## config.mk

```make
export PLATFORM = ihp-sg13g2
export DESIGN_NAME = clk_select_seq_flat
export DESIGN_NICKNAME = d
export VERILOG_FILES = /design/src/rtl/clk_select_pkg.sv /design/src/rtl/clk_select_seq_if.sv /design/src/rtl/cdc_sync_bit.sv /design/src/rtl/clk_select_seq.sv /design/src/flat_wrapper.sv
export SDC_FILE = /design/constraint.sdc
export NUM_CORES = 1
export LEC_CHECK = 0
export ABC_AREA = 1
export BUFFER_PORTS_ARGS = -buffer_cell sg13g2_buf_4
export CORE_MARGIN = 20
export CORE_UTILIZATION = 45
export CTS_BUF_LIST = sg13g2_buf_4 sg13g2_buf_8 sg13g2_buf_16
export DETAILED_ROUTE_END_ITERATION = 8
export HOLD_SLACK_MARGIN = 0.06
export PLACE_DENSITY = 0.76
export SYNTH_ARGS = -nofsm -noshare
export SYNTH_HDL_FRONTEND = slang
export SYNTH_SLANG_ARGS = --single-unit
```

## constraint.sdc

```tcl
create_clock -name clk -period 3.7 [get_ports clk]
set_clock_uncertainty 0.2 [all_clocks]
set_input_delay 0.185 -clock clk [delete_from_list [all_inputs] [get_ports clk]]
set_output_delay 0.185 -clock clk [all_outputs]
set_load 0.05 [all_outputs]
```

## src/rtl/clk_select_pkg.sv

```systemverilog
// Shared types and default timing for the clock-select sequencer.
// Holds the FSM state encoding and the one-hot enable helper.
package clk_select_pkg;

  typedef enum logic [2:0] {
    STABLE    = 3'd0,
    DRAIN     = 3'd1,
    SWITCH    = 3'd2,
    ENABLE    = 3'd3,
    MMCM_RST  = 3'd4,
    WAIT_LOCK = 3'd5,
    ERROR     = 3'd6
  } state_e;

  localparam int DEF_SETTLE_CYCLES = 8;
  localparam int DEF_RST_CYCLES    = 16;
  localparam int DEF_LOCK_TIMEOUT  = 65535;
  localparam int MAX_CLKS          = 16;

  // Callers truncate the result to their own source count.
  function automatic logic [MAX_CLKS-1:0] onehot16(input logic [3:0] idx);
    return 16'(1) << idx;
  endfunction

endpackage

```

## src/rtl/clk_select_seq_if.sv

```systemverilog
// Switch-request handshake between a controller and the clock-select sequencer.
// master issues requests; slave (the sequencer) returns req_ready.
interface clk_select_seq_if #(
  parameter int SEL_W = 2
);
  logic             req_valid;
  logic             req_ready;
  logic [SEL_W-1:0] req_sel;
  logic             req_bypass;

  modport master (output req_valid, output req_sel, output req_bypass, input req_ready);
  modport slave  (input req_valid, input req_sel, input req_bypass, output req_ready);
endinterface

```

## src/rtl/cdc_sync_bit.sv

```systemverilog
// Purpose: multi-flop synchroniser for one asynchronous level into clk.
// Latency: STAGES cycles from d to q.
// Backpressure: none; level signal only.
module cdc_sync_bit #(
  parameter int STAGES = 2
) (
  input  logic clk,
  input  logic resetn,
  input  logic d,
  output logic q
);

  (* ASYNC_REG = "TRUE" *) logic [STAGES-1:0] sync_q;

  always_ff @(posedge clk) begin
    if (!resetn) begin
      sync_q <= '0;
    end else begin
      sync_q <= STAGES'({sync_q, d});
    end
  end

  assign q = sync_q[STAGES-1];

endmodule

```

## src/rtl/clk_select_seq.sv

```systemverilog
// Purpose: glitch-free sequencer for NUM_CLKS sources plus MMCM reset/lock qualification; CLK_SELECT_SEQ_RELOCK_EN adds auto-relock.
// Latency: SETTLE_CYCLES+2 cycles per bypassed switch; MMCM path adds RST_CYCLES plus the lock wait.
// Backpressure: req_ready is low while a switch sequence is in flight.
module clk_select_seq
  import clk_select_pkg::*;
#(
  parameter int NUM_CLKS      = 4,
  parameter int SEL_W         = $clog2(NUM_CLKS),
  parameter int SETTLE_CYCLES = DEF_SETTLE_CYCLES,
  parameter int RST_CYCLES    = DEF_RST_CYCLES,
  parameter int LOCK_TIMEOUT  = DEF_LOCK_TIMEOUT,
  parameter int SYNC_STAGES   = 2
) (
  input  logic                clk,
  input  logic                resetn,
  clk_select_seq_if.slave     req,
  input  logic                mmcm_locked_async,
  output logic [NUM_CLKS-1:0] clk_ce,
  output logic [SEL_W-1:0]    clk_sel,
  output logic                pll_bypass,
  output logic                mmcm_reset,
  output logic                locked,
  output logic                busy,
  output logic                lock_err,
  output logic                sel_err
`ifdef CLK_SELECT_SEQ_RELOCK_EN
  ,
  output logic [7:0]          relock_count
`endif
);

  localparam int MAX_SR  = (RST_CYCLES > SETTLE_CYCLES) ? RST_CYCLES : SETTLE_CYCLES;
  localparam int CNT_MAX = (LOCK_TIMEOUT > MAX_SR) ? LOCK_TIMEOUT : MAX_SR;
  localparam int CNT_W   = $clog2(CNT_MAX + 1);
  typedef logic [CNT_W-1:0] cnt_t;

  state_e           state_q, state_d;
  cnt_t             cnt_q;
  logic [SEL_W-1:0] lat_sel_q, clk_sel_q;
  logic             lat_bypass_q, pll_bypass_q;
  logic             lock_err_q, sel_err_q;
  logic             lock_sync;
  logic             accept, sel_oor, accept_ok;
`ifdef CLK_SELECT_SEQ_RELOCK_EN
  logic [7:0]       relock_q;
`endif

  cdc_sync_bit #(.STAGES(SYNC_STAGES)) u_lock_sync (
    .clk    (clk),
    .resetn (resetn),
    .d      (mmcm_locked_async),
    .q      (lock_sync)
  );

  // Out-of-range requests are consumed but never start a sequence.
  assign accept    = req.req_valid && req.req_ready;
  assign sel_oor   = 32'(req.req_sel) >= 32'(NUM_CLKS);
  assign accept_ok = accept && !sel_oor;

  always_ff @(posedge clk) begin
    if (!resetn) begin
      state_q <= STABLE;
    end else begin
      state_q <= state_d;
    end
  end

  always_comb begin
    state_d = state_q;
    case (state_q)
      STABLE: begin
        if (accept_ok) begin
          state_d = DRAIN;
        end
`ifdef CLK_SELECT_SEQ_RELOCK_EN
        else if (!pll_bypass_q && !lock_sync) begin
          state_d = MMCM_RST;
        end
`endif
      end
      DRAIN: begin
        if (cnt_q == cnt_t'(SETTLE_CYCLES - 1)) begin
          state_d = SWITCH;
        end
      end
      SWITCH:   state_d = ENABLE;
      ENABLE:   state_d = pll_bypass_q ? STABLE : MMCM_RST;
      MMCM_RST: begin
        if (cnt_q == cnt_t'(RST_CYCLES - 1)) begin
          state_d = WAIT_LOCK;
        end
      end
      WAIT_LOCK: begin
        if (lock_sync) begin
          state_d = STABLE;
        end else if (cnt_q >= cnt_t'(LOCK_TIMEOUT - 1)) begin
          state_d = ERROR;
        end
      end
      ERROR: begin
        if (accept_ok) begin
          state_d = DRAIN;
        end
      end
      default: state_d = STABLE;
    endcase
  end

  always_comb begin
    clk_ce         = NUM_CLKS'(onehot16(4'(clk_sel_q)));
    busy           = 1'b1;
    locked         = 1'b0;
    mmcm_reset     = 1'b0;
    req.req_ready  = 1'b0;
    case (state_q)
      STABLE: begin
        busy          = 1'b0;
        locked        = pll_bypass_q | lock_sync;
        req.req_ready = 1'b1;
      end
      DRAIN, SWITCH: clk_ce = '0;
      MMCM_RST:      mmcm_reset = 1'b1;
      ERROR: begin
        busy          = 1'b0;
        req.req_ready = 1'b1;
      end
      default: ;
    endcase
  end

  // Per-state counter restarts on every transition and saturates.
  always_ff @(posedge clk) begin
    if (!resetn) begin
      cnt_q        <= '0;
      lat_sel_q    <= '0;
      lat_bypass_q <= 1'b0;
      clk_sel_q    <= '0;
      pll_bypass_q <= 1'b1;
      lock_err_q   <= 1'b0;
      sel_err_q    <= 1'b0;
    end else begin
      if (state_d != state_q) begin
        cnt_q <= '0;
      end else if (cnt_q != cnt_t'(CNT_MAX)) begin
        cnt_q <= cnt_q + cnt_t'(1);
      end
      sel_err_q <= accept && sel_oor;
      if (accept_ok) begin
        lat_sel_q    <= req.req_sel;
        lat_bypass_q <= req.req_bypass;
      end
      if (state_q == DRAIN && state_d == SWITCH) begin
        clk_sel_q    <= lat_sel_q;
        pll_bypass_q <= lat_bypass_q;
      end
      if (state_q == WAIT_LOCK) begin
        if (lock_sync) begin
          lock_err_q <= 1'b0;
        end else if (state_d == ERROR) begin
          lock_err_q <= 1'b1;
        end
      end
    end
  end

`ifdef CLK_SELECT_SEQ_RELOCK_EN
  always_ff @(posedge clk) begin
    if (!resetn) begin
      relock_q <= '0;
    end else if (state_q == STABLE && state_d == MMCM_RST && relock_q != 8'hFF) begin
      relock_q <= relock_q + 8'd1;
    end
  end

  assign relock_count = relock_q;
`endif

  assign clk_sel    = clk_sel_q;
  assign pll_bypass = pll_bypass_q;
  assign lock_err   = lock_err_q;
  assign sel_err    = sel_err_q;

endmodule
```

## src/flat_wrapper.sv

```systemverilog
// flat-port wrapper written by rule: the top's interface ports become plain ports
module clk_select_seq_flat import clk_select_pkg::*;
#(
  parameter int NUM_CLKS      = 4,
  parameter int SEL_W         = $clog2(NUM_CLKS),
  parameter int SETTLE_CYCLES = DEF_SETTLE_CYCLES,
  parameter int RST_CYCLES    = DEF_RST_CYCLES,
  parameter int LOCK_TIMEOUT  = DEF_LOCK_TIMEOUT,
  parameter int SYNC_STAGES   = 2
)
  (clk, resetn, mmcm_locked_async, clk_ce, clk_sel, pll_bypass, mmcm_reset, locked, busy, lock_err, sel_err, req_req_valid, req_req_sel, req_req_bypass, req_req_ready);
  clk_select_seq_if #(.SEL_W(SEL_W)) req_i ();
  input  logic clk;
  input  logic resetn;
  input  logic mmcm_locked_async;
  output logic [NUM_CLKS-1:0] clk_ce;
  output logic [SEL_W-1:0] clk_sel;
  output logic pll_bypass;
  output logic mmcm_reset;
  output logic locked;
  output logic busy;
  output logic lock_err;
  output logic sel_err;
  input wire logic [$bits(req_i.req_valid)-1:0] req_req_valid;
  input wire logic [$bits(req_i.req_sel)-1:0] req_req_sel;
  input wire logic [$bits(req_i.req_bypass)-1:0] req_req_bypass;
  output wire logic [$bits(req_i.req_ready)-1:0] req_req_ready;
  assign req_i.req_valid = req_req_valid;
  assign req_i.req_sel = req_req_sel;
  assign req_i.req_bypass = req_req_bypass;
  assign req_req_ready = req_i.req_ready;
  clk_select_seq #(.NUM_CLKS(NUM_CLKS), .SEL_W(SEL_W), .SETTLE_CYCLES(SETTLE_CYCLES), .RST_CYCLES(RST_CYCLES), .LOCK_TIMEOUT(LOCK_TIMEOUT), .SYNC_STAGES(SYNC_STAGES)) u_core (.clk(clk), .resetn(resetn), .req(req_i), .mmcm_locked_async(mmcm_locked_async), .clk_ce(clk_ce), .clk_sel(clk_sel), .pll_bypass(pll_bypass), .mmcm_reset(mmcm_reset), .locked(locked), .busy(busy), .lock_err(lock_err), .sel_err(sel_err));
endmodule
```

==> results of run 1 <==
==> worst min path at each step <==
stage | start | end | slack (ns) | cells past startpoint
detailed placement | u_core.u_lock_sync.sync_q[0]$_SDFF_PN0_ | u_core.u_lock_sync.sync_q[1]$_SDFF_PN0_ | 0.05 | 2
floorplan | u_core.u_lock_sync.sync_q[0]$_SDFF_PN0_ | u_core.u_lock_sync.sync_q[1]$_SDFF_PN0_ | 0.04 | 2
CTS | u_core.lat_sel_q[1]$_SDFFE_PN0P_ | u_core.clk_sel[1]$_SDFFE_PN0P_ | 0.11 | 2
finish | u_core.lat_sel_q[1]$_SDFFE_PN0P_ | u_core.clk_sel[1]$_SDFFE_PN0P_ | 0.11 | 2
global route | u_core.lat_sel_q[1]$_SDFFE_PN0P_ | u_core.clk_sel[1]$_SDFFE_PN0P_ | 0.14 | 2
global placement | u_core.u_lock_sync.sync_q[0]$_SDFF_PN0_ | u_core.u_lock_sync.sync_q[1]$_SDFF_PN0_ | 0.04 | 2
==> through the flow <==
stage | worst slack [ns] | utilization (%) | power [uW]
floorplan | 2.32 | - | 449
finish | 1.99 | 59.5 | 575
global route | 1.87 | 59.5 | 593
detailed placement | 1.99 | 55.6 | 460
global placement | 2.05 | 55.6 | 459
CTS | 1.97 | 59.5 | 579
==> area by class of cell <==
class	instances	area, um^2	area share (%)
multi-input cells	146	1340	37.2
clock buffers	5	72.6	2.01
repair buffers	31	446	12.4
inverters	29	163	4.53
tie cells	29	210	5.84
flip-flops and latches	28	1370	38.0
==> registers in the layout, indices dropped and copies added (netlist names) <==
signal / flops
u_core.lat_bypass_q: 1
u_core.pll_bypass: 1
u_core.cnt_q: 16
u_core.u_lock_sync.sync_q: 2
u_core.clk_sel: 2
u_core.lat_sel_q: 2
u_core.state_q: 3
u_core.lock_err: 1
==> synthesized netlist by cell type <==
cell | n | area, um^2
sg13g2_nand3_1 | 10 | 90.7
sg13g2_a21oi_1 | 11 | 99.8
sg13g2_nand3b_1 | 1 | 12.7
sg13g2_dfrbpq_1 | 28 | 1370
sg13g2_nand2_2 | 12 | 131
sg13g2_inv_1 | 26 | 142
sg13g2_nor2b_2 | 2 | 25.4
sg13g2_and2_1 | 1 | 9.07
sg13g2_inv_2 | 3 | 21.8
sg13g2_nand2b_1 | 2 | 18.1
sg13g2_tiehi | 1 | 7.26
sg13g2_nor2_2 | 14 | 152
sg13g2_xnor2_1 | 5 | 72.6
sg13g2_nor3_1 | 4 | 36.3
sg13g2_nand2_1 | 28 | 203
sg13g2_o21ai_1 | 7 | 63.5
sg13g2_buf_8 | 1 | 23.6
sg13g2_tielo | 1 | 7.26
sg13g2_nand4_1 | 7 | 76.2
sg13g2_nor2_1 | 29 | 210
sg13g2_a22oi_1 | 1 | 10.8
sg13g2_nor4_1 | 2 | 21.8
sg13g2_buf_1 | 2 | 14.5
sg13g2_nor3_2 | 1 | 16.3
sg13g2_nor2b_1 | 7 | 63.5
sg13g2_xor2_1 | 2 | 29.0
==> cells in the final DEF, fill, tap and decap left out, drive strengths merged, types with 9 or more instances in the layout <==
master        n
dlygate4sd3  10
tiehi        28
nor2         43
nand3        10
dfrbpq       28
buf          26
nand2        40
inv          29
a21oi        11
nor2b         9
==> logic make-up after synthesis <==
logic type                count (synthesis)
AOI/OAI and AO/OA                        19
xor gates and xnor gates                  7
buffers and inverters                    32
DFF                                      28
other                                     2
and+or+nand+nor                         120
==> power by group <==
part	switching (uW)	total (uW)	internal, uW
combinational	26.3	45.6	19.3
sequential	2.80	416	413
clock	62.9	113	50.1
total	92.0	575	483
==> routing by layer <==
metal / share of wire, % / track usage, % / up-vias
Metal5: 0 / 0 / -
Metal4: 1.7 / 0 / 0
Metal3: 42 / 7.33 / 21
Metal2: 56 / 12.6 / 571
Metal1: - / - / 770
==> timing repair <==
item	4_1_cts	5_1_grt
hold buffers	10	0
setup endpoints to repair	0	0
hold endpoints to repair	7	0
==> critical path: stages, from the launching register on <==
cell             delay (ns)
sg13g2_dfrbpq_1        0.25
sg13g2_nand2_2         0.09
sg13g2_nor2_2          0.11
sg13g2_nand2_2         0.07
sg13g2_nor2_2          0.11
sg13g2_inv_2           0.05
sg13g2_nand2_2         0.04
sg13g2_nand4_1         0.13
sg13g2_nand2_2         0.08
sg13g2_buf_1           0.16
sg13g2_buf_1           0.23
sg13g2_nor2b_1         0.07
==> run metrics, run 1 <==
run status finished clean; clock-pin slew on the worst setup and hold paths 0.05 ns; tapcell count 0; multiplexer area fraction after synthesis 0%; maximum root-to-sink buffer count 2; type of the tightest min-delay check flip-flop to flip-flop; GP Congestion 0.463; xor and xnor fraction of the mapped netlist area 3.47%; net total in the final layout 277; antenna fix cells 0; post-route fraction of the period consumed by the critical path 46.2%; Placed Instance Area 3370 um^2; std cell rows 20; clock insertion delay at the later pin of the skew report ~0.2 ns; # resized after CTS 0; CP arrival about 1.6 ns; number of flip-flops and latches in the synthesized netlist 28; count of non-filler cells in the finished layout 268; number of H-tree branching levels 2; vias per std cell a little over 5; Lkg Pwr approximately 0.17 uW; DRC violation count after routing 0; aggregate global-route resource usage under 10%; routed length on Metal2 around 2600 um; number of buffers added by the clock tree synthesis step 5; via count of the first global-routing pass 1388; timing startpoint of the critical path u_core.cnt_q[10]$_SDFFE_PP0P_; number of max-fanout violations in the final report 0; number of cells after detailed placement 253; HPWL Detailed 3740 um; share of the synthesized area in compound gates (AO/OA/AOI/OAI) 5.94%; Setup Viol. Count Final 0; first-pass iteration count of the detailed router 4; share of layout cells above drive strength 1 20.5%; final non-filler cell area 3610 um^2; global-route wire length before repair between 7000 and 8000 um; average wire length per cell after detail routing ~18 um; reported max-cap violation count 0; final worst hold slack 0.107 ns; flop-to-flop setup slack 1.99 ns; total number of vias 1362; distinct cell type count after synthesis 26; die area 14600 um^2; number of port buffers 18; Starting Density 48.4%; category of the critical setup timing path flip-flop to flip-flop; max-slew violations 0; Metal3 wire length 2010 um; Reg-to-Reg Start u_core.cnt_q[10]$_SDFFE_PP0P_; cell chosen for the clock root sg13g2_buf_4; final hold vios 0; number of instances in the synthesized netlist ~210; min cycle time layout 1.71 ns; synth warn 1; destination of the worst register-to-register timing path u_core.cnt_q[15]$_SDFFE_PP0P_; critical path capture point type flip-flop; setup bufs post-CTS 0; length in cells of the worst reg-to-reg path 11; final wirelength 4740 um; worst slew slack as a fraction of its limit between 80% and 90%; average size of a mapped cell approximately 14 um^2; pwr/cell area 159 nW/um^2; number of sinks handled by clock tree synthesis 28; combinational family with the most area after synthesis simple AND/OR/NAND/NOR gates; maximum number of pins on one net before global-route repair 9; setup repair after global routing missed its margin no; Antenna Violating Nets Remaining 0; TritonCTS clock tree done; area grow syn2layout 23.1%; termination of the worst setup path u_core.cnt_q[15]$_SDFFE_PP0P_; Die Y approximately 120 um; required time reported for the critical path endpoint 3.58 ns; Worst Max-Slew Pin Slew 0.263 ns; number of ports placed on the die boundary 20; worst-case vdd ir drop 1.68 mV; Metal4 routed WL about 82 um; core box area 6060 um^2; largest fanout on the critical path 8; initial antenna violation count 0; kind of start point of the critical path flip-flop; count of routing violations after the opening detailed-route iteration 48; mapped cell area 2930 um^2; filler cell count 331; global route overflow 0; post-synthesis share of cell area spent on and, or, nand and nor gates 36.4%; share of synthesized area occupied by flip-flops and latches 46.8%; setup tns final 0 ns; Die X 121 um; maximum frequency from static timing analysis 0.585 GHz
No activity file was read; power rests on OpenSTA's default activity.
==> run 2, diff against run 1 <==
clock period = 1.8 ns   (was 3.7 ns; I/O delays follow)
==> run metrics, run 2 (synthesis results as in run 1) <==
tapcell count 0; length in cells of the worst reg-to-reg path 6; worst-case vdd ir drop about 2.5 mV; global route overflow 0; count of hold buffers inserted by post-cts repair 11; aggregate global-route resource usage about 5%; setup tns final 0 ns; HPWL Detailed 3710 um; number of ports placed on the die boundary 20; clock insertion delay at the later pin of the skew report approximately 0.20 ns; Regs by FF count u_core.cnt_q: 16 flops, u_core.state_q: 3 flops; Worst Max-Slew Pin Slew 0.274 ns; Metal4 track demand over resource 0%; grt Metal3 use around 7.2%; required time reported for the critical path endpoint about 1.7 ns; commonest cells after routing, fill and taps aside 29 x sg13g2_nor2_1, 28 x sg13g2_nand2_1, 28 x sg13g2_dfrbpq_1, 28 x sg13g2_tiehi, 26 x sg13g2_inv_1; largest fanout on the critical path 7; number of sinks handled by clock tree synthesis 28; worst slew slack as a fraction of its limit 89.1%; area grow syn2layout 23.7%; min cycle time layout roughly 1.5 ns; flip-flop count of the largest register after layout 16; post-route fraction of the period consumed by the critical path 82.5%; critical path capture point type flip-flop; setup repair after global routing missed its margin no; category of the critical setup timing path flip-flop to flip-flop; total number of vias 1337; vias per std cell 4.97; TritonCTS clock tree done; number of port buffers 18; GR Util Metal2 a little over an eighth; GP Congestion 0.463; most common cell after layout, fill and taps aside sg13g2_nor2_1; Tot Pwr 1180 uW; most crowded layer after global routing Metal2; flop-to-flop setup slack 0.32 ns; Worst Hold Path Cells 2; Lkg Pwr 0.170 uW; die area 14600 um^2; CP arrival approximately 1.4 ns; initial antenna violation count 0; Antenna Violating Nets Remaining 0; Starting Density 48.4%; kind of start point of the critical path flip-flop; pwr/cell area 326 nW/um^2; # resized after CTS 0; net total in the final layout between 200 and 300; share of layout cells above drive strength 1 20.8%; final wirelength 4780 um; Setup Viol. Count Final 0; maximum number of pins on one net before global-route repair 9; number of buffers added by the clock tree synthesis step 5; type of the tightest min-delay check flip-flop to flip-flop; maximum frequency from static timing analysis 0.674 GHz; run status finished clean; average wire length per cell after detail routing 17.8 um; setup bufs post-CTS 0; max-slew violations 0; Reg with most FFs u_core.cnt_q; Die Y between 100 and 150 um; DRC violation count after routing 0; Die X 121 um; count of routing violations after the opening detailed-route iteration 34; global-route wire length before repair 8190 um; reported max-cap violation count 0; clock-pin slew on the worst setup and hold paths about 0.05 ns; maximum root-to-sink buffer count 2; via count of the first global-routing pass between 1000 and 1500; core box area 6060 um^2; number of max-fanout violations in the final report 0; final hold vios 0; std cell rows 20; first-pass iteration count of the detailed router 4; antenna fix cells 0; number of H-tree branching levels 2; cell chosen for the clock root sg13g2_buf_4
## run 2: changes by cell type in the layout (fill, tap and decap cells not counted), sizes merged
cell	before	now
dlygate4sd3	10	11
## run 2: worst max-delay path: stages (launching register included)
cell,delay [ns]
sg13g2_dfrbpq_1,0.26
sg13g2_nand3_1,0.15
sg13g2_nand2_2,0.08
sg13g2_nand2_2,0.13
sg13g2_o21ai_1,0.11
sg13g2_dlygate4sd3_1,0.39
sg13g2_a21oi_1,0.04
## run 2: final cells by class
cell class              count  area (um^2)
fillers                   335         2430
flip-flops and latches     28         1370
multi-input cells         146         1340
repair buffers             32          464
tie cells                  29          210
inverters                  29          163
clock buffers               5         72.6
## run 2: metrics by stage
step                      setup slack [ns]  area, um^2  instances  utilization, %  hold WS, ns
after floorplan                      0.424        3130        235               -      -0.0269
after global placement               0.393        3370        253            55.7       0.0373
after detailed placement             0.340        3370        253            55.7       0.0395
after CTS                            0.317        3630        269            59.8       0.0660
after global routing                 0.154        3630        269            59.8       0.0737
final                                0.315        3630        269            59.8       0.0616
## run 2: path summary, 6_finish.rpt
check / startpoint / to
max: u_core.state_q[2]$_SDFF_PN0_ / u_core.lat_sel_q[0]$_SDFFE_PN0P_
max reg2reg: u_core.state_q[2]$_SDFF_PN0_ / u_core.lat_sel_q[0]$_SDFFE_PN0P_
min: u_core.u_lock_sync.sync_q[0]$_SDFF_PN0_ / u_core.u_lock_sync.sync_q[1]$_SDFF_PN0_
min reg2reg: u_core.u_lock_sync.sync_q[0]$_SDFF_PN0_ / u_core.u_lock_sync.sync_q[1]$_SDFF_PN0_
## run 2: per-layer routing
| metal | wire length (um) | part of all wire (%) | vias to the layer above |
|---|---|---|---|
| Metal5 | 0 | 0 | - |
| Metal4 | 47 | 0.98 | 0 |
| Metal3 | 1960 | 41 | 13 |
| Metal2 | 2770 | 58 | 556 |
| Metal1 | - | - | 768 |
## run 2: report_power, final
group          switching (uW)  total, uW  internal, uW
Combinational            54.3       94.5          40.1
Clock                     130        233           103
Sequential               5.64        856           850
==> run 3, diff against run 2 <==
PLACE_DENSITY = 0.79   (was 0.76)
clock period = 1.33 ns   (was 1.8 ns; I/O delays follow)
==> run metrics, run 3 (synthesis results as in run 1) <==
run status finished clean; reported max-cap violation count 0; setup repair after global routing missed its margin yes; pwr/cell area 414 nW/um^2; Internal Pwr Total 1360 uW; largest fanout on the critical path 6; count of routing violations after the opening detailed-route iteration 47; clock network fraction of total power 20.1%; number of sinks handled by clock tree synthesis 28; GP Congestion 0.463; sequential fraction of design power 71.4%; tapcell count 0; category of the critical setup timing path flip-flop to flip-flop; antenna fix cells 0; Worst Max-Slew Pin Slew 0.171 ns; required time reported for the critical path endpoint 1.21 ns; critical path capture point type flip-flop; aggregate global-route resource usage 4.71%; Setup Viol. Count Final 0; commonest cells after routing, fill and taps aside 28 x sg13g2_buf_1, 28 x sg13g2_tiehi, 27 x sg13g2_inv_1; Lkg Pwr 0.153 uW; HPWL Detailed roughly 3600 um; NetSw ~270 uW; vias per std cell 4.91; flip-flop count of the largest register after layout 16; minimum setup slack in the final design 0.0159 ns; clock insertion delay at the later pin of the skew report 0.20 ns; kind of start point of the critical path flip-flop; share of layout cells above drive strength 1 slightly above 30%; Reg with most FFs u_core.cnt_q; core box area 6060 um^2; Layout Utilization 64.8%; number of H-tree branching levels 2; relative contribution of combinational cells to total power 8.4%; TritonCTS clock tree done; number of port buffers 18; number of max-fanout violations in the final report 0; initial antenna violation count 0; total number of vias 1459; cell chosen for the clock root sg13g2_buf_4; Die X roughly 120 um; worst slew slack as a fraction of its limit 93.2%; type of the tightest min-delay check flip-flop to flip-flop; std cell rows 20; number of buffers added by the clock tree synthesis step 5; average wire length per cell after detail routing approximately 17 um; DRC violation count after routing 0; Antenna Violating Nets Remaining 0; global route overflow 0; worst-case vdd ir drop 13.1 mV; number of ports placed on the die boundary 20; setup tns final 0 ns; maximum root-to-sink buffer count 2; final worst hold slack 0.0588 ns; final wirelength 5030 um; CP arrival 1.20 ns; clock-pin slew on the worst setup and hold paths 0.05 ns; via count of the first global-routing pass 1443; max-slew violations 0; post-route fraction of the period consumed by the critical path 98.8%; Die Y 121 um; global-route wire length before repair just under 8000 um; final hold vios 0; maximum number of pins on one net before global-route repair 9; setup slack at placement 0.0152 ns; min cycle time layout between 1 and 1.5 ns; first-pass iteration count of the detailed router 4; net total in the final layout 303; area grow syn2layout 34.1%; Starting Density 48.4%; maximum frequency from static timing analysis 0.761 GHz; Regs by FF count u_core.cnt_q: 16 flops, u_core.state_q: 3 flops; Switching Share about 16%; die area 14600 um^2
[run 3: what timing repair did]
item                                    in CTS  in global routing
setup buffers                                0                 17
pin swaps                                    0                 17
endpoints found under the setup margin       8                 19
hold endpoints to repair                    12                  0
gates resized for setup                      1                 29
hold buffers                                 8                  0
[run 3: worst paths after layout]
path,start,to,slack (ns),depth (start not counted)
worst max-delay path,u_core.state_q[1]$_SDFF_PN0_,u_core.state_q[2]$_SDFF_PN0_,0.02,6
worst min-delay path,u_core.u_lock_sync.sync_q[0]$_SDFF_PN0_,u_core.u_lock_sync.sync_q[1]$_SDFF_PN0_,0.06,2
worst max register to register,u_core.state_q[1]$_SDFF_PN0_,u_core.state_q[2]$_SDFF_PN0_,0.02,6
worst min register to register,u_core.u_lock_sync.sync_q[0]$_SDFF_PN0_,u_core.u_lock_sync.sync_q[1]$_SDFF_PN0_,0.06,2
[run 3: final cells by class]
class | count | area (um^2)
Clock inverter | 3 | 16.3
Sequential cell | 28 | 1400
Multi-Input combinational cell | 146 | 1400
Inverter | 29 | 171
Timing Repair Buffer | 57 | 657
Fill cell | 325 | 2130
Clock buffer | 5 | 72.6
Tie cell | 29 | 210
[run 3: per-layer routing]
metal | track usage, % | part of all wire [%] | routed length (um)
Metal2 | 11.9 | 58 | 2900
Metal3 | 7.51 | 40 | 2030
Metal4 | 0 | 2.0 | 101
Metal5 | 0 | 0 | 0
[run 3: stage by stage]
stage | power (uW) | area (um^2) | cells
finish | 1630 | 3930 | 297
detailed placement | 1290 | 3500 | 264
global route | 1680 | 3930 | 297
CTS | 1630 | 3720 | 280
global placement | 1290 | 3500 | 264
floorplan | 1250 | 3140 | 235
[run 3: critical path, cell delays in order, from the launching register on]
cell and delay [ns]:
sg13g2_dfrbpq_2 0.20, sg13g2_inv_2 0.06, sg13g2_nand3_1 0.07, sg13g2_inv_1 0.06, sg13g2_nor3_1 0.14, sg13g2_a21oi_1 0.08, sg13g2_dlygate4sd3_1 0.38
[run 3: power by group through the flow]
| stage | Combinational [uW] | Clock [uW] | Sequential (uW) |
|---|---|---|---|
| after floorplan | 77.4 | 0 | 1170 |
| after global placement | 118 | 0 | 1170 |
| after detailed placement | 120 | 0 | 1170 |
| after CTS | 133 | 343 | 1160 |
| after global routing | 149 | 368 | 1160 |
| final | 137 | 327 | 1160 |
